<file path="src/rtl/dma_zx_if.sv">
// Bus bundle for dma_zx: Z80 register window, ZX DMA strobes and the NGS memory port.
// master = the DMA block, slave = the environment driving the Z80 side and serving memory.
interface dma_zx_if;
    logic [7:0]  dma_din_modules;
    logic        dma_select_zx;
    logic        dma_wrstb;
    logic [1:0]  dma_regsel;
    logic [7:0]  dma_dout_zx;
    logic        zx_req;
    logic        zx_rnw;
    logic [7:0]  zx_wdata;
    logic [7:0]  zx_rdata;
    logic        mem_req;
    logic        mem_rnw;
    logic [20:0] mem_addr;
    logic [7:0]  mem_wd;
    logic [7:0]  mem_rd;
    logic        mem_ack;

    modport master (
        input  dma_din_modules, dma_select_zx, dma_wrstb, dma_regsel,
        input  zx_req, zx_rnw, zx_wdata, mem_rd, mem_ack,
        output dma_dout_zx, zx_rdata, mem_req, mem_rnw, mem_addr, mem_wd
    );

    modport slave (
        output dma_din_modules, dma_select_zx, dma_wrstb, dma_regsel,
        output zx_req, zx_rnw, zx_wdata, mem_rd, mem_ack,
        input  dma_dout_zx, zx_rdata, mem_req, mem_rnw, mem_addr, mem_wd
    );
endinterface

</file>
<file path="src/rtl/dma_zx.sv">
// ZX-side DMA: 21-bit auto-incrementing address, ZX->GS write FIFO, one-byte GS->ZX prefetch.
// Define DMA_ZX_WRAP64K_EN to keep address increments inside the current 64K page.
module dma_zx #(
    parameter int FIFO_DEPTH = 4
) (
    input  logic     cpu_clock,
    input  logic     rst,
    dma_zx_if.master bus
);
    localparam int AW = $clog2(FIFO_DEPTH);

    typedef enum logic [1:0] {IDLE, WR, RD} state_t;

    state_t      r_state, w_state_nxt;
    logic [20:0] r_addr, w_addr_inc;
    logic        r_en, r_dir, r_ovr, r_rbuf_valid;
    logic [7:0]  r_fifo [FIFO_DEPTH];
    logic [AW:0] r_wptr, r_rptr;
    logic [7:0]  r_zx_rdata, r_mem_wd;
    logic        r_mem_req, r_mem_rnw;
    logic [20:0] r_mem_addr;

    logic        w_reg_wr, w_cst_wr, w_addr_wr;
    logic        w_zx_wr, w_zx_rd, w_push, w_drop;
    logic        w_pop, w_issue_rd, w_done, w_rd_take;
    logic        w_fifo_empty, w_fifo_full, w_busy;
    logic [7:0]  w_dout;

    assign w_reg_wr  = bus.dma_wrstb && bus.dma_select_zx;
    assign w_cst_wr  = w_reg_wr && (bus.dma_regsel == 2'd3);
    assign w_addr_wr = w_reg_wr && (bus.dma_regsel != 2'd3) && !r_en;

    assign w_zx_wr = bus.zx_req && !bus.zx_rnw && r_en && !r_dir;
    assign w_zx_rd = bus.zx_req && bus.zx_rnw && r_en && r_dir;

    assign w_fifo_empty = (r_wptr == r_rptr);
    assign w_fifo_full  = (r_wptr[AW] != r_rptr[AW]) && (r_wptr[AW-1:0] == r_rptr[AW-1:0]);
    assign w_push       = w_zx_wr && (!w_fifo_full || w_pop);
    assign w_drop       = w_zx_wr && w_fifo_full && !w_pop;
    assign w_busy       = (r_state != IDLE);

    // read data is only kept if the block is still enabled when the ack lands
    assign w_rd_take = w_done && (r_state == RD) && r_en;

`ifdef DMA_ZX_WRAP64K_EN
    assign w_addr_inc = {r_addr[20:16], r_addr[15:0] + 16'd1};
`else
    assign w_addr_inc = r_addr + 21'd1;
`endif

    always_ff @(posedge cpu_clock or posedge rst) begin
        if (rst) r_state <= IDLE;
        else     r_state <= w_state_nxt;
    end

    always_comb begin
        w_state_nxt = r_state;
        w_pop       = 1'b0;
        w_issue_rd  = 1'b0;
        w_done      = 1'b0;
        case (r_state)
            IDLE: begin
                if (r_en && !w_cst_wr) begin
                    if (!r_dir && !w_fifo_empty) begin
                        w_pop       = 1'b1;
                        w_state_nxt = WR;
                    end else if (r_dir && !r_rbuf_valid) begin
                        w_issue_rd  = 1'b1;
                        w_state_nxt = RD;
                    end
                end
            end
            WR, RD: begin
                if (bus.mem_ack) begin
                    w_done      = 1'b1;
                    w_state_nxt = IDLE;
                end
            end
            default: w_state_nxt = IDLE;
        endcase
    end

    always_ff @(posedge cpu_clock) begin
        if (w_push) r_fifo[r_wptr[AW-1:0]] <= bus.zx_wdata;
    end

    always_ff @(posedge cpu_clock or posedge rst) begin
        if (rst) begin
            r_addr       <= '0;
            r_en         <= 1'b0;
            r_dir        <= 1'b0;
            r_ovr        <= 1'b0;
            r_wptr       <= '0;
            r_rptr       <= '0;
            r_rbuf_valid <= 1'b0;
            r_zx_rdata   <= '0;
            r_mem_req    <= 1'b0;
            r_mem_rnw    <= 1'b0;
            r_mem_addr   <= '0;
            r_mem_wd     <= '0;
        end else begin
            if (w_addr_wr) begin
                case (bus.dma_regsel)
                    2'd0:    r_addr[20:16] <= bus.dma_din_modules[4:0];
                    2'd1:    r_addr[15:8]  <= bus.dma_din_modules;
                    default: r_addr[7:0]   <= bus.dma_din_modules;
                endcase
            end else if (w_done) begin
                r_addr <= w_addr_inc;
            end

            if (w_cst_wr) begin
                r_en  <= bus.dma_din_modules[7];
                r_dir <= bus.dma_din_modules[0];
            end

            if (w_drop || (w_zx_rd && !r_rbuf_valid)) r_ovr <= 1'b1;
            else if (w_cst_wr && bus.dma_din_modules[6]) r_ovr <= 1'b0;

            if (w_cst_wr) begin
                r_wptr <= '0;
                r_rptr <= '0;
            end else begin
                if (w_push) r_wptr <= r_wptr + {{AW{1'b0}}, 1'b1};
                if (w_pop)  r_rptr <= r_rptr + {{AW{1'b0}}, 1'b1};
            end

            if (w_cst_wr)                     r_rbuf_valid <= 1'b0;
            else if (w_rd_take)               r_rbuf_valid <= 1'b1;
            else if (w_zx_rd && r_rbuf_valid) r_rbuf_valid <= 1'b0;

            if (w_rd_take) r_zx_rdata <= bus.mem_rd;

            if (w_pop) begin
                r_mem_req  <= 1'b1;
                r_mem_rnw  <= 1'b0;
                r_mem_addr <= r_addr;
                r_mem_wd   <= r_fifo[r_rptr[AW-1:0]];
            end else if (w_issue_rd) begin
                r_mem_req  <= 1'b1;
                r_mem_rnw  <= 1'b1;
                r_mem_addr <= r_addr;
            end else if (w_done) begin
                r_mem_req  <= 1'b0;
            end
        end
    end

    always_comb begin
        w_dout = 8'h00;
        if (bus.dma_select_zx) begin
            case (bus.dma_regsel)
                2'd0:    w_dout = {3'b000, r_addr[20:16]};
                2'd1:    w_dout = r_addr[15:8];
                2'd2:    w_dout = r_addr[7:0];
                default: w_dout = {r_en, r_ovr, w_busy, w_fifo_empty, w_fifo_full, 2'b00, r_dir};
            endcase
        end
    end

    assign bus.dma_dout_zx = w_dout;
    assign bus.zx_rdata    = r_zx_rdata;
    assign bus.mem_req     = r_mem_req;
    assign bus.mem_rnw     = r_mem_rnw;
    assign bus.mem_addr    = r_mem_addr;
    assign bus.mem_wd      = r_mem_wd;
endmodule

</file>
<file path="src/flat_wrapper.sv">
// flat-port wrapper written by rule: the top's interface ports become plain ports
module dma_zx_flat 
#(
    parameter int FIFO_DEPTH = 4
)
  (cpu_clock, rst, bus_dma_din_modules, bus_dma_select_zx, bus_dma_wrstb, bus_dma_regsel, bus_zx_req, bus_zx_rnw, bus_zx_wdata, bus_mem_rd, bus_mem_ack, bus_dma_dout_zx, bus_zx_rdata, bus_mem_req, bus_mem_rnw, bus_mem_addr, bus_mem_wd);
  dma_zx_if bus_i ();
  input  logic cpu_clock;
  input  logic rst;
  input wire logic [$bits(bus_i.dma_din_modules)-1:0] bus_dma_din_modules;
  input wire logic [$bits(bus_i.dma_select_zx)-1:0] bus_dma_select_zx;
  input wire logic [$bits(bus_i.dma_wrstb)-1:0] bus_dma_wrstb;
  input wire logic [$bits(bus_i.dma_regsel)-1:0] bus_dma_regsel;
  input wire logic [$bits(bus_i.zx_req)-1:0] bus_zx_req;
  input wire logic [$bits(bus_i.zx_rnw)-1:0] bus_zx_rnw;
  input wire logic [$bits(bus_i.zx_wdata)-1:0] bus_zx_wdata;
  input wire logic [$bits(bus_i.mem_rd)-1:0] bus_mem_rd;
  input wire logic [$bits(bus_i.mem_ack)-1:0] bus_mem_ack;
  output wire logic [$bits(bus_i.dma_dout_zx)-1:0] bus_dma_dout_zx;
  output wire logic [$bits(bus_i.zx_rdata)-1:0] bus_zx_rdata;
  output wire logic [$bits(bus_i.mem_req)-1:0] bus_mem_req;
  output wire logic [$bits(bus_i.mem_rnw)-1:0] bus_mem_rnw;
  output wire logic [$bits(bus_i.mem_addr)-1:0] bus_mem_addr;
  output wire logic [$bits(bus_i.mem_wd)-1:0] bus_mem_wd;
  assign bus_i.dma_din_modules = bus_dma_din_modules;
  assign bus_i.dma_select_zx = bus_dma_select_zx;
  assign bus_i.dma_wrstb = bus_dma_wrstb;
  assign bus_i.dma_regsel = bus_dma_regsel;
  assign bus_i.zx_req = bus_zx_req;
  assign bus_i.zx_rnw = bus_zx_rnw;
  assign bus_i.zx_wdata = bus_zx_wdata;
  assign bus_i.mem_rd = bus_mem_rd;
  assign bus_i.mem_ack = bus_mem_ack;
  assign bus_dma_dout_zx = bus_i.dma_dout_zx;
  assign bus_zx_rdata = bus_i.zx_rdata;
  assign bus_mem_req = bus_i.mem_req;
  assign bus_mem_rnw = bus_i.mem_rnw;
  assign bus_mem_addr = bus_i.mem_addr;
  assign bus_mem_wd = bus_i.mem_wd;
  dma_zx #(.FIFO_DEPTH(FIFO_DEPTH)) u_core (.cpu_clock(cpu_clock), .rst(rst), .bus(bus_i));
endmodule
</file>
<file path="config.mk">
export PLATFORM = asap7
export DESIGN_NAME = dma_zx_flat
export DESIGN_NICKNAME = d
export VERILOG_FILES = /design/src/rtl/dma_zx_if.sv /design/src/rtl/dma_zx.sv /design/src/flat_wrapper.sv
export SDC_FILE = /design/constraint.sdc
export NUM_CORES = 1
export LEC_CHECK = 0
export BUFFER_PORTS_ARGS = -buffer_cell BUFx4_ASAP7_75t_R
export CAP_MARGIN = 20
export CORE_MARGIN = 1
export CORE_UTILIZATION = 40
export CORNER = WC
export DETAILED_ROUTE_END_ITERATION = 7
export GPL_ROUTABILITY_DRIVEN = 0
export PLACE_DENSITY = 0.62
export RECOVER_POWER = 50
export SLEW_MARGIN = 20
export SYNTH_ARGS = -nofsm -noshare
export SYNTH_HDL_FRONTEND = slang
export SYNTH_SLANG_ARGS = --single-unit
</file>
<file path="constraint.sdc">
# times in ps, capacitances in fF
create_clock -name cpu_clock -period 641 [get_ports cpu_clock]
set_clock_uncertainty 10 [all_clocks]
set_input_delay 32.05 -clock cpu_clock [delete_from_list [all_inputs] [get_ports cpu_clock]]
set_output_delay 32.05 -clock cpu_clock [all_outputs]
set_load 1 [all_outputs]
</file>
<file path="asap7_excerpts/config.mk">
# Excerpt of asap7/config.mk
# The design's config.mk overrides what is set with ?=.
export DONT_USE_CELLS          = *x1p*_ASAP7* *xp*_ASAP7*
export DONT_USE_CELLS          += SDF* ICG*
export IO_PLACER_H             ?= M4
export IO_PLACER_V             ?= M5
export PLACE_DENSITY ?= 0.60
export MIN_ROUTING_LAYER       ?= M2
export MIN_CLK_ROUTING_LAYER   ?= M4
export MAX_ROUTING_LAYER       ?= M7
</file>
<file path="asap7_excerpts/tech.lef">
# Excerpt of asap7/lef/asap7_tech_1x_201209.lef
LAYER M1
  TYPE ROUTING ;
  DIRECTION VERTICAL ;
  PITCH 0.036 ;
  WIDTH 0.018 ;
END M1
LAYER M2
  TYPE ROUTING ;
  DIRECTION HORIZONTAL ;
  WIDTH 0.018 ;
  PITCH 0.045 0.036 ;
END M2
LAYER M3
  TYPE ROUTING ;
  DIRECTION VERTICAL ;
  PITCH 0.036 ;
  WIDTH 0.018 ;
END M3
LAYER M4
  TYPE ROUTING ;
  DIRECTION HORIZONTAL ;
  PITCH 0.048 ;
  WIDTH 0.024 ;
END M4
LAYER M5
  TYPE ROUTING ;
  DIRECTION VERTICAL ;
  PITCH 0.048 ;
  WIDTH 0.024 ;
END M5
LAYER M6
  TYPE ROUTING ;
  DIRECTION HORIZONTAL ;
  PITCH 0.064 ;
  WIDTH 0.032 ;
END M6
LAYER M7
  TYPE ROUTING ;
  DIRECTION VERTICAL ;
  PITCH 0.064 ;
  WIDTH 0.032 ;
  TYPE ROUTING ;
  DIRECTION VERTICAL ;
END M7
# Excerpt of asap7/lef/asap7sc7p5t_28_R_1x_220121a.lef
SITE asap7sc7p5t
  CLASS CORE ;
  SIZE 0.054 BY 0.270 ;
END asap7sc7p5t
</file>
<file path="asap7_excerpts/setRC.tcl">
# Excerpt of asap7/setRC.tcl
# kohm/um and fF/um, for estimates until the routed wires are extracted.
set_layer_rc -layer M2 -resistance 4.62311E-02 -capacitance 1.84542E-01
set_layer_rc -layer M3 -resistance 3.63251E-02 -capacitance 1.53955E-01
set_layer_rc -layer M4 -resistance 2.03083E-02 -capacitance 1.89434E-01
set_layer_rc -layer M5 -resistance 1.93005E-02 -capacitance 1.71593E-01
set_layer_rc -layer M6 -resistance 1.18619E-02 -capacitance 1.76146E-01
set_layer_rc -layer M7 -resistance 1.25311E-02 -capacitance 1.47030E-01
set_wire_rc -signal -resistance 3.23151E-02 -capacitance 1.73323E-01
set_wire_rc -clock -resistance 5.13971E-02 -capacitance 1.44549E-01
</file>
<file path="asap7_excerpts/cells.lib">
/* Parts of the Liberty data used for synthesis and timing (excerpt, values as in the source). It
   holds, for a selection of cell families, the type with the most total area after synthesis of run
   1. It also covers part of the worst setup path after synthesis of run 1. Delay tables are given
   for some arcs of that path, cut to the rows and columns near its slews and loads. Further tables
   are examples, with their first few index points only. Units and nominal conditions, the same in
   each file, are given once. Everything else is left out. */
/* asap7/lib/NLDM/asap7sc7p5t_AO_RVT_SS_nldm_211120.lib.gz */
library (asap7sc7p5t_AO_RVT_SS_nldm_211120) {
  delay_model : table_lookup;
  capacitive_load_unit (1,ff);
  leakage_power_unit : "1pW";
  time_unit : "1ps";
  voltage_unit : "1V";
  input_threshold_pct_fall : 50;
  input_threshold_pct_rise : 50;
  nom_temperature : 100;
  nom_voltage : 0.63;
  output_threshold_pct_fall : 50;
  output_threshold_pct_rise : 50;
  slew_lower_threshold_pct_fall : 10;
  slew_lower_threshold_pct_rise : 10;
  slew_upper_threshold_pct_fall : 90;
  slew_upper_threshold_pct_rise : 90;
  operating_conditions (PVT_0P63V_100C) {
    process : 1;
    temperature : 100;
    voltage : 0.63;
  }
  cell (AO21x1_ASAP7_75t_R) {
    area : 0.08748;
    leakage_power () {
      value : 1595.57;
    }
    pin (Y) {
      direction : output;
      function : "(A1 * A2) + (B)";
    }
    pin (A1) {
      direction : input;
      capacitance : 0.514506;
    }
    pin (A2) {
      direction : input;
      capacitance : 0.528252;
    }
    pin (B) {
      direction : input;
      capacitance : 0.529141;
    }
  }
}
/* asap7/lib/NLDM/asap7sc7p5t_INVBUF_RVT_SS_nldm_220122.lib.gz */
library (asap7sc7p5t_INVBUF_RVT_SS_nldm_211120) {
  lu_table_template (delay_template_7x7_x1) {
    variable_1 : input_net_transition;
    variable_2 : total_output_net_capacitance;
  }
  cell (BUFx6f_ASAP7_75t_R) {
    area : 0.1458;
    pin (Y) {
      direction : output;
      function : "A";
      timing () {
        related_pin : "A";
        timing_sense : positive_unate;
        timing_type : combinational;
        cell_fall (delay_template_7x7_x1) {
          index_1 ("10, 20, 40");
          index_2 ("5.76, 11.52, 23.04");
          values ( \
            "28.6431, 34.2268, 44.2316", \
            "32.1925, 37.8381, 47.8333", \
            "39.0962, 44.7122, 54.6717" \
          );
        }
      }
    }
    pin (A) {
      direction : input;
      capacitance : 1.11924;
    }
  }
  cell (INVx1_ASAP7_75t_R) {
    area : 0.04374;
    leakage_power () {
      value : 707.158;
    }
    pin (Y) {
      direction : output;
      function : "!A";
    }
    pin (A) {
      direction : input;
      capacitance : 0.578766;
    }
  }
}
/* asap7/lib/NLDM/asap7sc7p5t_OA_RVT_SS_nldm_211120.lib.gz */
library (asap7sc7p5t_OA_RVT_SS_nldm_211120) {
  lu_table_template (delay_template_7x7_x1) {
    variable_1 : input_net_transition;
    variable_2 : total_output_net_capacitance;
  }
  cell (OA21x2_ASAP7_75t_R) {
    area : 0.10206;
    leakage_power () {
      value : 2495.68;
    }
    pin (Y) {
      direction : output;
      function : "(A1 * B) + (A2 * B)";
      timing () {
        related_pin : "A1";
        timing_sense : positive_unate;
        timing_type : combinational;
        cell_fall (delay_template_7x7_x1) {
          index_1 ("20, 40");
          index_2 ("1.44, 2.88");
          values ( \
            "39.8877, 45.1951", \
            "44.634, 49.9064" \
          );
        }
      }
    }
    pin (A1) {
      direction : input;
      capacitance : 0.513005;
    }
    pin (A2) {
      direction : input;
      capacitance : 0.542924;
    }
    pin (B) {
      direction : input;
      capacitance : 0.531608;
    }
  }
}
/* asap7/lib/NLDM/asap7sc7p5t_SEQ_RVT_SS_nldm_220123.lib */
library (asap7sc7p5t_SEQ_RVT_SS_nldm_220123) {
  lu_table_template (delay_template_7x7) {
    variable_1 : input_net_transition;
    variable_2 : total_output_net_capacitance;
  }
  power_lut_template (passive_power_template_7x1) {
    variable_1 : input_transition_time;
  }
  cell (DFFASRHQNx1_ASAP7_75t_R) {
    area : 0.37908;
    leakage_power () {
      value : 4004.39;
    }
    pin (QN) {
      direction : output;
      function : "IQN";
      timing () {
        related_pin : "CLK";
        timing_sense : non_unate;
        timing_type : rising_edge;
        cell_fall (delay_template_7x7) {
          index_1 ("5, 10, 20");
          index_2 ("2.88, 5.76");
          values ( \
            "103.894, 124.444", \
            "105.75, 126.286", \
            "109.433, 129.978" \
          );
        }
      }
    }
    pin (CLK) {
      direction : input;
      capacitance : 0.433982;
      internal_power () {
        when : "(!D * !RESETN * !SETN * !QN)";
        rise_power (passive_power_template_7x1) {
          index_1 ("5, 10");
          values ( \
            "0.212268, 0.210696" \
          );
        }
      }
    }
    pin (D) {
      direction : input;
      capacitance : 0.527811;
    }
    pin (RESETN) {
      direction : input;
      capacitance : 0.704025;
    }
    pin (SETN) {
      direction : input;
      capacitance : 1.02641;
    }
    ff (IQN,IQNN) {
      clear : "!SETN";
      clocked_on : "CLK";
      next_state : "!D";
      preset : "!RESETN";
    }
  }
}
/* asap7/lib/NLDM/asap7sc7p5t_SIMPLE_RVT_SS_nldm_211120.lib.gz */
library (asap7sc7p5t_SIMPLE_RVT_SS_nldm_211120) {
  lu_table_template (delay_template_7x7_x1) {
    variable_1 : input_net_transition;
    variable_2 : total_output_net_capacitance;
  }
  cell (NAND2x1_ASAP7_75t_R) {
    area : 0.08748;
    leakage_power () {
      value : 1019.9;
    }
    pin (Y) {
      direction : output;
      function : "(!A) + (!B)";
    }
    pin (A) {
      direction : input;
      capacitance : 0.924899;
    }
    pin (B) {
      direction : input;
      capacitance : 0.924444;
    }
  }
  cell (OR3x2_ASAP7_75t_R) {
    area : 0.10206;
    pin (Y) {
      direction : output;
      function : "(A) + (B) + (C)";
      timing () {
        related_pin : "B";
        timing_sense : positive_unate;
        timing_type : combinational;
        cell_fall (delay_template_7x7_x1) {
          index_1 ("40, 80");
          index_2 ("2.88, 5.76");
          values ( \
            "67.0084, 77.1663", \
            "75.8327, 86.0612" \
          );
        }
      }
    }
    pin (A) {
      direction : input;
      capacitance : 0.54974;
    }
    pin (B) {
      direction : input;
      capacitance : 0.50876;
    }
    pin (C) {
      direction : input;
      capacitance : 0.538296;
    }
  }
  cell (OR5x1_ASAP7_75t_R) {
    area : 0.11664;
    pin (Y) {
      direction : output;
      function : "(A) + (B) + (C) + (D) + (E)";
      timing () {
        related_pin : "E";
        timing_sense : positive_unate;
        timing_type : combinational;
        cell_fall (delay_template_7x7_x1) {
          index_1 ("10, 20, 40");
          index_2 ("0.72, 1.44");
          values ( \
            "71.802, 78.8959", \
            "73.7134, 80.7947", \
            "76.7967, 83.8743" \
          );
        }
      }
    }
    pin (A) {
      direction : input;
      capacitance : 0.483058;
    }
    pin (B) {
      direction : input;
      capacitance : 0.434739;
    }
    pin (C) {
      direction : input;
      capacitance : 0.433194;
    }
    pin (D) {
      direction : input;
      capacitance : 0.434474;
    }
    pin (E) {
      direction : input;
      capacitance : 0.47167;
    }
  }
}
</file>
; Word-level counts from Yosys, hierarchy flattened
; Memories as Yosys holds them, arrays and structs flattened. A register that Yosys moved wholly into a read port is not among the register bits.
; Index checks and enable logic that the tools add are counted.
[totals]
ff_bits = 64
ramBits = 32
in_bits = 33
out_inout_bits = 47
elab_cells = 120
mem_count = 1
[op_classes]
n_addsub = 3
n_eq_ne = 15
mux = 39
reduce_logical = 48
[memory_table]
columns = name, depth, word_bits, rd, rd_ports_with_merged_regs, write_ports, line_no
row1 = u_core.r_fifo, 4, 8, 1, 1, 1, dma_zx.sv:17  ; logic [7:0] r_fifo [FIFO_DEPTH];
[ops]
columns = operator, count
row1 = 21-bit two-way mux, 4
row2 = 8-bit two-way mux, 3
row3 = 8-bit case mux with 3 select lines, 1
row4 = 1-bit logical AND, 22
row5 = "21-bit by 1-bit adder with 21-bit output, second input constant", 1
row6 = 1-bit two-way mux, 21
row7 = 3-bit two-way mux, 4
row8 = 2-bit nonzero test, 6
row9 = "2-bit inequality test, second input constant", 5
row10 = 1-bit zero test, 8
row11 = 2-bit two-way mux, 4
row12 = "3-bit by 1-bit adder with 3-bit output, second input constant", 2
row13 = "2-bit equality test, second input constant", 3
row14 = 2-bit AND reduction, 3
row15 = 3-bit nonzero test, 2
row16 = 5-bit two-way mux, 1
row17 = "2-bit by 1-bit equality test with 1-bit output, second input constant", 2
row18 = 2-bit zero test, 2
row19 = 2-bit case mux with 2 select lines, 1
row20 = 2-bit OR reduction, 2
row21 = 3-bit equality test, 1
row22 = "3-bit by 1-bit inequality test with 1-bit output, second input constant", 1
row23 = 3-bit AND reduction, 1
row24 = 2-bit equality test, 1
row25 = 3 further kinds, 4

; Logic depth before layout (Yosys ltp)
; Gate-level depths: netlist of run 1.
[logic_depth]
depth_word = 10
mapped_depth = 9
ltp_nobuf = 5

; Worst setup path before layout of run 1
; Ideal clock, no wire load.
[synth_path]
path_type = register to register
start = reg u_core.r_addr[1]
end = reg u_core.r_addr[19]
arrival_ps = 427.8
required_time_ps = 592.0
setup_slack_ps = 164.2
path_stages_with_launch = 7
path_cell_list = DFFASRHQNx1 OR3x2 OR4x1 BUFx6f OR5x1 OA21x2 OAI22x1
[synth_via]
elab_chain_cells = 3
[synth_lines]
columns = element, line_no
row1 = from (decl), dma_zx.sv:15  ; logic [20:0] r_addr, w_addr_inc;
row2 = from (signal assigned), dma_zx.sv:106  ; default: r_addr[7:0] <= bus.dma_din_modules;
row3 = from (signal assigned), dma_zx.sv:109  ; r_addr <= w_addr_inc;
row4 = 21-bit by 1-bit adder with 21-bit output, dma_zx.sv:48  ; assign w_addr_inc = r_addr + 21'd1;
row5 = 21-bit two-way mux, dma_zx.sv:108  ; end else if (w_done) begin
row6 = 21-bit two-way mux, dma_zx.sv:102  ; if (w_addr_wr) begin
; Every way passes these cells. The select of a mux whose other input is x is not followed.
; A chain may end at the register's enable or synchronous reset.

; Worst setup path in the final report of run 1
[layout_path]
start = reg u_core.r_addr[0]
end = reg u_core.r_addr[15]
; The elaborated chain is that of the path after synthesis.

; Cells and area after synthesis of run 1, for the excerpt's cell types
[synth_cells_by_type]
columns = lib_cell, count, total_area_um2
row1 = DFFASRHQNx1, 72, 27.294
row2 = OA21x2, 81, 8.267
row3 = NAND2x1, 86, 7.523
row4 = INVx1, 88, 3.849
row5 = AO21x1, 33, 2.887
row6 = OR5x1, 6, 0.700
row7 = BUFx6f, 2, 0.292
row8 = OR3x2, 1, 0.102
row9 = other types (26), 248, 31.945
row10 = all cells, 617, 82.858

; Worst setup path after synthesis of run 1, arc by arc
; Ideal clock, no wire load.
[synth_path_start]
path_type = register to register
launch_clk_at_ps = 0.0
[synth_arcs]
columns = lib_cell, pins, edge_in_out, in_slew_ps, fanout, load_cap_fF, arc_delay_ps
row1 = DFFASRHQNx1, CLK -> QN, rise -> fall, 0.0, 6, 3.95, 109.6
row2 = OR3x2, B -> Y, fall -> fall, 70.1, 8, 4.56, 79.6
row3 = OR4x1, B -> Y, fall -> fall, 39.8, 1, 1.12, 63.7
row4 = BUFx6f, A -> Y, fall -> fall, 27.0, 10, 5.92, 34.8
row5 = OR5x1, E -> Y, fall -> fall, 17.5, 2, 1.40, 79.9
row6 = OA21x2, A1 -> Y, fall -> fall, 34.1, 1, 0.90, 41.2
row7 = OAI22x1, B1 -> Y, fall -> rise, 15.3, 1, 0.53, 19.0
[synth_path_end]
arrival_ps = 427.8
required_time_ps = 592.0
setup_slack_ps = 164.2

==> results of run 1 <==
-- registers in the layout, summed over array words and instances (netlist names) --
signal               cells
u_core.bus.zx_rdata      8
u_core.r_addr           21
u_core.r_state           2
u_core.bus.mem_rnw       1
u_core.bus.mem_wd        8
u_core.bus.mem_req       1
u_core.bus.mem_addr     21
u_core.r_rbuf_valid      1
u_core.r_wptr            3
u_core.r_dir             1
u_core.r_rptr            3
u_core.r_en              1
u_core.r_ovr             1
u_core.r_fifo           32
-- final cells by class --
cell class,instances,share of cell area [%]
timing repair buffer,136,12.2
tap,106,3.06
clock buffer,9,0.909
clock inverter,7,2.14
tie,72,3.12
inverter,88,3.81
sequential,104,36.3
multi-input combinational,381,38.5
-- layer usage --
layer  GRT usage (%)  wire length [µm]  part of all wire (%)  vias to the layer above
M1                 -                 -                     -                     2338
M6                 0                 0                     0                        0
M7                 0                 0                     0                        -
M4              2.07               114                   6.6                       72
M2              18.9               685                    39                     3383
M3              16.8               882                    51                      264
M5              2.31                58                   3.3                        0
-- worst max-delay path: stages, from the launching register on --
cell and delay (ps):
DFFASRHQNx1 137, OR3x2 88, OR4x1 104, OR4x1 84, OA22x2 49, OAI22x1 20
-- kinds of logic after synthesis --
| group | share of synthesized area [%] |
|---|---|
| XOR/XNOR | 1.55 |
| AND/OR/NAND/NOR | 19.4 |
| other | 0.0528 |
| flip-flops | 44.2 |
| AO/OA/AOI/OAI | 26.0 |
| buffers and inverters | 8.80 |
-- per-stage QoR --
stage / setup slack [ps] / cells / instance area, µm² / utilization (%)
floorplan: 164 / 688 / 86.0 / -
global placement: 113 / 837 / 94.3 / 45.9
detailed placement: 108 / 837 / 94.3 / 45.9
CTS: 115 / 902 / 101 / 49.1
global route: 102 / 903 / 101 / 49.1
finish: 111 / 903 / 101 / 49.1
-- worst min path at each step --
stage,endpoint,depth (start not counted)
CTS,u_core.r_rbuf_valid,4
detailed placement,u_core.bus.zx_rdata[4],2
global placement,u_core.r_state[1],3
finish,u_core.r_rbuf_valid,4
global route,u_core.bus.zx_rdata[1],4
floorplan,u_core.r_addr[5],2
-- power by group through the flow --
stage | clock network, µW | registers (µW) | logic [µW]
2_1_floorplan | 0 | 321 | 293
3_3_place_gp | 0 | 336 | 351
3_5_place_dp | 0 | 336 | 355
4_1_cts | 95.0 | 332 | 360
5_1_grt | 100 | 337 | 378
6_report | 92.9 | 331 | 358
-- cell usage after synthesis --
| cell | count |
|---|---|
| INVx1 | 88 |
| NAND2x1 | 86 |
| OA21x2 | 81 |
| DFFASRHQNx1 | 72 |
| AO21x1 | 33 |
| BUFx2 | 32 |
| DFFHQNx1 | 32 |
| OA211x2 | 26 |
| AOI21x1 | 24 |
| AND2x2 | 20 |
| OR3x1 | 16 |
| OR4x1 | 14 |
| AND3x1 | 12 |
| NOR2x1 | 11 |
| BUFx3 | 8 |
| AO22x1 | 7 |
| OAI21x1 | 7 |
| OAI22x1 | 7 |
| OR5x1 | 6 |
| OR2x2 | 5 |
| AND4x1 | 4 |
| XNOR2x2 | 4 |
| XOR2x2 | 4 |
| AO211x2 | 3 |
| AO221x1 | 3 |
| AOI22x1 | 2 |
| BUFx6f | 2 |
| OA22x2 | 2 |
| AND5x1 | 1 |
| AO32x1 | 1 |
| BUFx4f | 1 |
| NAND3x1 | 1 |
| OR3x2 | 1 |
| TIEHIx1 | 1 |
==> results.sh, run 1 <==
export IMPL_avgSynthCellArea_um2=0.134
export IMPL_seqCellArea_um2=36.6
export IMPL_post_cts_resized=0
export IMPL_path_clk_slew_ps=54
export IMPL_hpwl_mm=1.29
export IMPL_switchingPower_uw=283
export IMPL_grt_start_max_net_pins=47
export IMPL_fin_nets=825
export IMPL_ir_worst_vdd_mv=2.03
export IMPL_cts_buffers=9
export IMPL_p_per_area_nw_per_um2=7750
export IMPL_post_cts_setup_buffers=0
export IMPL_end_kind="flop"
export IMPL_hp_start="bus_zx_req"
export IMPL_slew_headroom_pct=-92.2
export IMPL_endpoint="u_core.r_addr[15]"
export IMPL_p_sw_share_pct=36.2
export IMPL_cts_tree="built"
export IMPL_p_seq_share_pct=42.4
export IMPL_rr_worst_depth=5
export IMPL_hp_class="in2reg"
export IMPL_cts_sinks=104
export IMPL_drt_total_wl_mm=1.74
export IMPL_cp_required_ps=698
export IMPL_path_max_fanout=10
export IMPL_maxSlewViolCount=47
export IMPL_via_per_inst=6.71
export IMPL_crit_type="reg2reg"
export IMPL_ant_nets=0
export IMPL_ios=80
export IMPL_syn_inst=617
export IMPL_tightest_slew_ps=615
export IMPL_yosysTopAreaCell="DFFASRHQNx1"
export IMPL_core_um2=206
export IMPL_rrSetupSlack_ps=111
export IMPL_insertion_delay_ps=104
export IMPL_synth_area_top_cells="DFFASRHQNx1 (33%), DFFHQNx1 (11%), OA21x2 (10%)"
export IMPL_overflow=0
export IMPL_startpoint_type="flop"
export IMPL_drive_gt1_share_pct=37.4
export IMPL_tns_ps=0
export IMPL_violations="slew limit"
export IMPL_drc=0
export IMPL_synth_top_area_share_pct=32.9
export IMPL_vias=6057
export IMPL_drt_iter0_drc=146
export IMPL_ys_seq_area_share_pct=44.2
export IMPL_internal_power_uw=498
export IMPL_grt_first_pass_wirelength_mm=2.85
export IMPL_n_fill_cell=1107
export IMPL_grt_usage_pct=8.21
export IMPL_area_growth_pct=21.9
export IMPL_grt_pass1_vias=5772
export IMPL_ys_ff_latch=104
export IMPL_setup_viol=0
export IMPL_power_uw=782
export IMPL_fin_crit_ps=530
export IMPL_rsz0062_at_grt="no"
export IMPL_cts_htree_levels=3
export IMPL_crit_start="u_core.r_addr[0]"
export IMPL_io_buffers=79
export IMPL_clockBufferDepth=2
export IMPL_hold_violations=0
export IMPL_cts_root_buf="BUFx4"
export IMPL_num_antenna_cells=0
export IMPL_row_count=53
export IMPL_share_comb_of_total_power_pct=45.8
export IMPL_synth_warnings=1
export IMPL_cap_violations=0
export IMPL_die_w_um=16.4
export IMPL_fmax_mhz=1890
export IMPL_p_clk_share_pct=11.9
export IMPL_min_period_over_period_pct=82.7
export IMPL_multi_input_area_um2=38.9
export IMPL_synth_cell_types=34
export IMPL_outcome="finished, violations left"
export IMPL_post_drt_wl_per_cell_um=1.93
export IMPL_postCtsHoldBufs=49
export IMPL_cp_arrival_ps=587
export IMPL_reg2reg_from="u_core.r_addr[0]"
export IMPL_die_y_um=16.4
export IMPL_reg2reg_to="u_core.r_addr[15]"
export IMPL_die_area_um2=269
export IMPL_synth_area_um2=82.9
export IMPL_leakage_uw=1.00
export IMPL_fin_hold_ws_ps=6.88
export IMPL_start_util_pct=40.3
export IMPL_first_pass_iters=3
export IMPL_most_common_layout_cells="INVx1 (88), BUFx4 (88), NAND2x1 (86), OA21x2 (81)"
(Power assumes the default switching activity.)
==> run 2, diff against run 1 <==
==> constraint.sdc (replaced) <==
# times in ps, capacitances in fF
create_clock -name cpu_clock -period 520 [get_ports cpu_clock]
set_clock_uncertainty 10 [all_clocks]
set_input_delay 26 -clock cpu_clock [delete_from_list [all_inputs] [get_ports cpu_clock]]
set_output_delay 26 -clock cpu_clock [all_outputs]
set_load 1 [all_outputs]
==> run 2 against run 1 <==
- the flow still finishes with violations (slew limit)
- total power rose by 27%
- sequential cell count unchanged
- design area rose by 2.4%
- critical endpoint unchanged
- largest power group unchanged
==> results.sh, run 2 (synthesis gave the netlist of run 1 again) <==
export IMPL_reg2reg_from="u_core.r_addr[9]"
export IMPL_outcome="finished, violations left"
export IMPL_startpoint_type="flop"
export IMPL_post_drt_wl_per_cell_um=1.92
export IMPL_grt_start_max_net_pins=47
export IMPL_rsz0062_at_grt="no"
export IMPL_clockBufferDepth=2
export IMPL_ir_worst_vdd_mv=2.22
export IMPL_slew_headroom_pct=-94.5
export IMPL_fmax_mhz=1990
export IMPL_ios=80
export IMPL_cp_required_ps=578
export IMPL_tightest_slew_ps=622
export IMPL_leakage_uw=1.05
export IMPL_drive_gt1_share_pct=40.0
export IMPL_cp_arrival_ps=561
export IMPL_tns_ps=0
export IMPL_die_y_um=16.4
export IMPL_violations="slew limit"
export IMPL_via_per_inst=6.58
export IMPL_final_core_utilization_pct=50.3
export IMPL_maxSlewViolCount=47
export IMPL_fin_nets=859
export IMPL_drt_iter0_drc=135
export IMPL_route_m4_wl_um=119
export IMPL_overflow=0
export IMPL_largest_reg_flops=32
export IMPL_min_period_over_period_pct=96.8
export IMPL_p_per_area_nw_per_um2=9580
export IMPL_cap_violations=0
export IMPL_first_pass_iters=3
export IMPL_fin_crit_ps=503
export IMPL_setup_viol=0
export IMPL_cts_tree="built"
export IMPL_post_cts_setup_buffers=0
export IMPL_drc=0
export IMPL_vias=6166
export IMPL_cts_buffers=9
export IMPL_die_w_um=16.4
export IMPL_crit_start="u_core.r_addr[9]"
export IMPL_grt_first_pass_wirelength_mm=2.86
export IMPL_grt_pass1_vias=5862
export IMPL_area_growth_pct=24.8
export IMPL_row_count=53
export IMPL_hp_start="bus_mem_ack"
export IMPL_grt_usage_pct=8.36
export IMPL_crit_type="reg2reg"
export IMPL_ant_nets=0
export IMPL_m2_length_um=689
export IMPL_io_buffers=79
export IMPL_start_util_pct=40.3
export IMPL_cts_htree_levels=3
export IMPL_cts_root_buf="BUFx4"
export IMPL_hpwl_mm=1.30
export IMPL_m3_length_um=937
export IMPL_hp_class="in2reg"
export IMPL_insertion_delay_ps=104
export IMPL_path_clk_slew_ps=49
export IMPL_core_um2=206
export IMPL_num_antenna_cells=0
export IMPL_end_kind="flop"
export IMPL_hold_violations=0
export IMPL_most_common_layout_cells="INVx1 (88), BUFx4 (88), NAND2x1 (86), BUFx2 (86), OA21x2 (81)"
export IMPL_die_area_um2=269
export IMPL_path_max_fanout=10
export IMPL_cts_sinks=104
export IMPL_drt_total_wl_mm=1.80
==> run 2: per-stage QoR <==
stage | instance area (µm²) | total power, µW | hold WS, ps | instances | worst slack, ps
global placement | 96.4 | 862 | 67.8 | 862 | 32.5
finish | 103 | 991 | 1.44 | 937 | 16.7
floorplan | 86.0 | 757 | 24.3 | 688 | 43.2
detailed placement | 96.4 | 868 | 67.8 | 862 | 26.0
CTS | 103 | 993 | 0.0131 | 934 | 18.7
global route | 103 | 1030 | 0.926 | 937 | 8.77
==> run 2: worst paths after layout <==
path	endpoint	slack (ps)	depth (start not counted)
worst max-delay path	u_core.r_addr[15]	17	5
worst min-delay path	u_core.bus.mem_req	1	4
worst max register to register	u_core.r_addr[15]	17	5
worst min register to register	u_core.bus.mem_wd[5]	74	1
max in group asynchronous	u_core.bus.mem_addr[14]	59	5
min in group asynchronous	u_core.bus.zx_rdata[3]	145	4
==> run 2: final cells by class <==
| type | instances | area, µm² |
|---|---|---|
| clock buffer | 10 | 1.36 |
| tie | 72 | 3.15 |
| fill | 1094 | 102 |
| clock inverter | 6 | 1.49 |
| tap | 106 | 3.09 |
| multi-input combinational | 381 | 38.9 |
| sequential | 104 | 36.6 |
| timing repair buffer | 170 | 14.9 |
| inverter | 88 | 3.85 |
==> run 2: routing by layer <==
metal  GRT usage [%]  vias to the layer above  share of wire [%]
M1                 -                     2406                  -
M6                 0                        0                  0
M4              2.33                       63                6.6
M3              18.0                      306                 52
M2              18.1                     3391                 38
M7                 0                        -                  0
M5              2.13                        0                2.9
==> run 2: power breakdown <==
part	total (µW)	switching (µW)	internal [µW]
Sequential	394	67.9	326
Combinational	479	210	268
Clock	118	71.0	46.6
==> run 2: what timing repair did <==
item / CTS / global route
hold buffers: 56 / 3
endpoints found under the hold margin: 110 / 3
gates resized for setup: 0 / 0
==> run 2: worst max-delay path, stage by stage (launching register included) <==
cell	delay, ps
DFFASRHQNx1	113
OR5x1	87
OR4x1	104
OR4x1	84
OA22x2	50
OAI22x1	20
==> run 3, diff against run 2 <==
--- a/config.mk
+++ b/config.mk
@@ -11,8 +11,7 @@
 export CORE_UTILIZATION = 40
 export CORNER = WC
 export DETAILED_ROUTE_END_ITERATION = 7
-export GPL_ROUTABILITY_DRIVEN = 0
-export PLACE_DENSITY = 0.62
+export PLACE_DENSITY = 0.57
 export RECOVER_POWER = 50
 export SLEW_MARGIN = 20
 export SYNTH_ARGS = -nofsm -noshare
==> run 3 against run 2 <==
- the run still ends with slew limit unresolved
- fmax grew 3.0%
- register-to-register slack gained 17 ps
- final cell count grew 0.21%
- via count grew 0.31%
- combinational power is essentially flat
- wire length grew 0.33%
- worst hold slack gained 5.0 ps
- setup slack gained 15 ps
- core utilization grew 0.14 points
- design area grew 0.28%
- critical path type is now reg2out
==> results.sh, run 3 (synthesis gave the netlist of run 1 again) <==
export IMPL_io_buffers=79
export IMPL_fin_hold_ws_ps=6.46
export IMPL_reg2reg_to="u_core.r_addr[20]"
export IMPL_post_cts_setup_buffers=0
export IMPL_hp_start="bus_dma_din_modules[5]"
export IMPL_tightest_slew_ps=588
export IMPL_overflow=0
export IMPL_cp_arrival_ps=453
export IMPL_ant_nets=0
export IMPL_share_comb_of_total_power_pct=48.6
export IMPL_outcome="finished, violations left"
export IMPL_die_w_um=16.4
export IMPL_crit_start="u_core.r_addr[12]"
export IMPL_fin_nets=861
export IMPL_final_core_utilization_pct=50.4
export IMPL_grt_first_pass_wirelength_mm=2.88
export IMPL_cp_top_family="flip-flops"
export IMPL_via_per_inst=6.59
export IMPL_rsz0062_at_grt="no"
export IMPL_hold_violations=0
export IMPL_path_max_fanout=7
export IMPL_grt_usage_pct=8.42
export IMPL_drt_total_wl_mm=1.81
export IMPL_drc=0
export IMPL_min_period_over_period_pct=93.9
export IMPL_cts_root_buf="BUFx4"
export IMPL_setup_viol=0
export IMPL_insertion_delay_ps=104
export IMPL_cts_tree="built"
export IMPL_start_util_pct=40.3
export IMPL_largest_reg_flops=32
export IMPL_first_pass_iters=4
export IMPL_cap_violations=0
export IMPL_post_cts_resized=0
export IMPL_drive_gt1_share_pct=40.1
export IMPL_crit_slowest_cell="DFFASRHQNx1"
export IMPL_p_seq_share_pct=39.7
export IMPL_startpoint_type="flop"
export IMPL_area_growth_pct=25.1
export IMPL_cpPeakStageDelay_ps=131
export IMPL_crit_type="reg2out"
export IMPL_p_clk_share_pct=11.8
export IMPL_cts_htree_levels=3
export IMPL_clockBufferDepth=2
export IMPL_tns_ps=0
export IMPL_crit_chain="INVx1 -> OR3x1 -> OA211x2 -> OA21x2 -> BUFx4"
export IMPL_switchingPower_uw=355
export IMPL_post_drt_wl_per_cell_um=1.92
export IMPL_core_um2=206
export IMPL_hold_path_end="u_core.r_addr[5]"
export IMPL_hp_class="in2reg"
export IMPL_hold_depth=5
export IMPL_gp_congestion=0.575
export IMPL_grt_start_max_net_pins=44
export IMPL_most_common_layout_cells="INVx1 (88), BUFx4 (88), BUFx2 (88), NAND2x1 (86), OA21x2 (81)"
export IMPL_power_uw=987
export IMPL_cts_buffers=9
export IMPL_ir_worst_vdd_mv=2.33
export IMPL_rr_worst_depth=6
export IMPL_p_sw_share_pct=36.0
export IMPL_slew_headroom_pct=-83.6
export IMPL_fmax_mhz=2050
export IMPL_fin_crit_ps=489
export IMPL_path_clk_slew_ps=53
export IMPL_cp_required_ps=484
export IMPL_postCtsHoldBufs=56
export IMPL_die_y_um=16.4
export IMPL_n_fill_cell=1122
export IMPL_num_antenna_cells=0
export IMPL_reg2reg_from="u_core.r_addr[10]"
export IMPL_drt_iter0_drc=138
export IMPL_p_per_area_nw_per_um2=9510
export IMPL_critPathBufInv=2
export IMPL_vias=6185
export IMPL_end_kind="output port"
export IMPL_ios=80
export IMPL_violations="slew limit"
export IMPL_rrSetupSlack_ps=34
export IMPL_hpwl_mm=1.31
export IMPL_row_count=53
export IMPL_maxSlewViolCount=44
export IMPL_leakage_uw=1.04
export IMPL_die_area_um2=269
export IMPL_cts_sinks=104
export IMPL_grt_pass1_vias=5836
export IMPL_internal_power_uw=630
run 3: tightest hold or removal path: cells and delay by family:
kind | cells | cell delay [ps]
AOI/OAI and AO/OA | 2 | 30
buffers and inverters | 3 | 95
run 3: power by group through the flow:
stage               Clock [µW]  Sequential (µW)  Combinational [µW]
global placement             0              398                 468
finish                     116              391                 479
CTS                        118              392                 482
detailed placement           0              399                 470
global route               124              398                 505
floorplan                    0              395                 361
run 3: per-stage QoR:
stage / setup WS, ps / area [µm²] / std cells
detailed placement: 41.5 / 96.1 / 861
global placement: 48.4 / 96.1 / 861
floorplan: 43.2 / 86.0 / 688
CTS: 26.1 / 103 / 933
finish: 31.5 / 104 / 939
global route: 12.1 / 104 / 939
run 3: worst max path at each step:
stage,slack (ps),to,cells past startpoint
final,31,bus_dma_dout_zx[4],5
after global routing,12,bus_dma_dout_zx[4],5
after CTS,26,bus_dma_dout_zx[4],5
after detailed placement,42,u_core.r_addr[20],6
after global placement,48,u_core.r_addr[20],6
after floorplan,43,u_core.r_addr[19],6
run 3: per-layer routing:
| metal | GRT usage, % | routed length [µm] | vias to the layer above |
|---|---|---|---|
| M1 | - | - | 2410 |
| M3 | 18.2 | 955 | 285 |
| M6 | 0 | 0 | 0 |
| M5 | 2.96 | 73 | 0 |
| M4 | 1.68 | 102 | 76 |
| M2 | 18.2 | 673 | 3414 |
| M7 | 0 | 0 | - |
run 3: layout make-up:
type                    count  area, µm²  area share, %
flip-flops and latches    104       36.6           35.3
clock buffers               9      0.919          0.886
repair buffers            172       15.0           14.4
clock inverters             7       2.19           2.11
inverters                  88       3.85           3.71
well taps                 106       3.09           2.98
multi-input cells         381       38.9           37.5
tie cells                  72       3.15           3.04
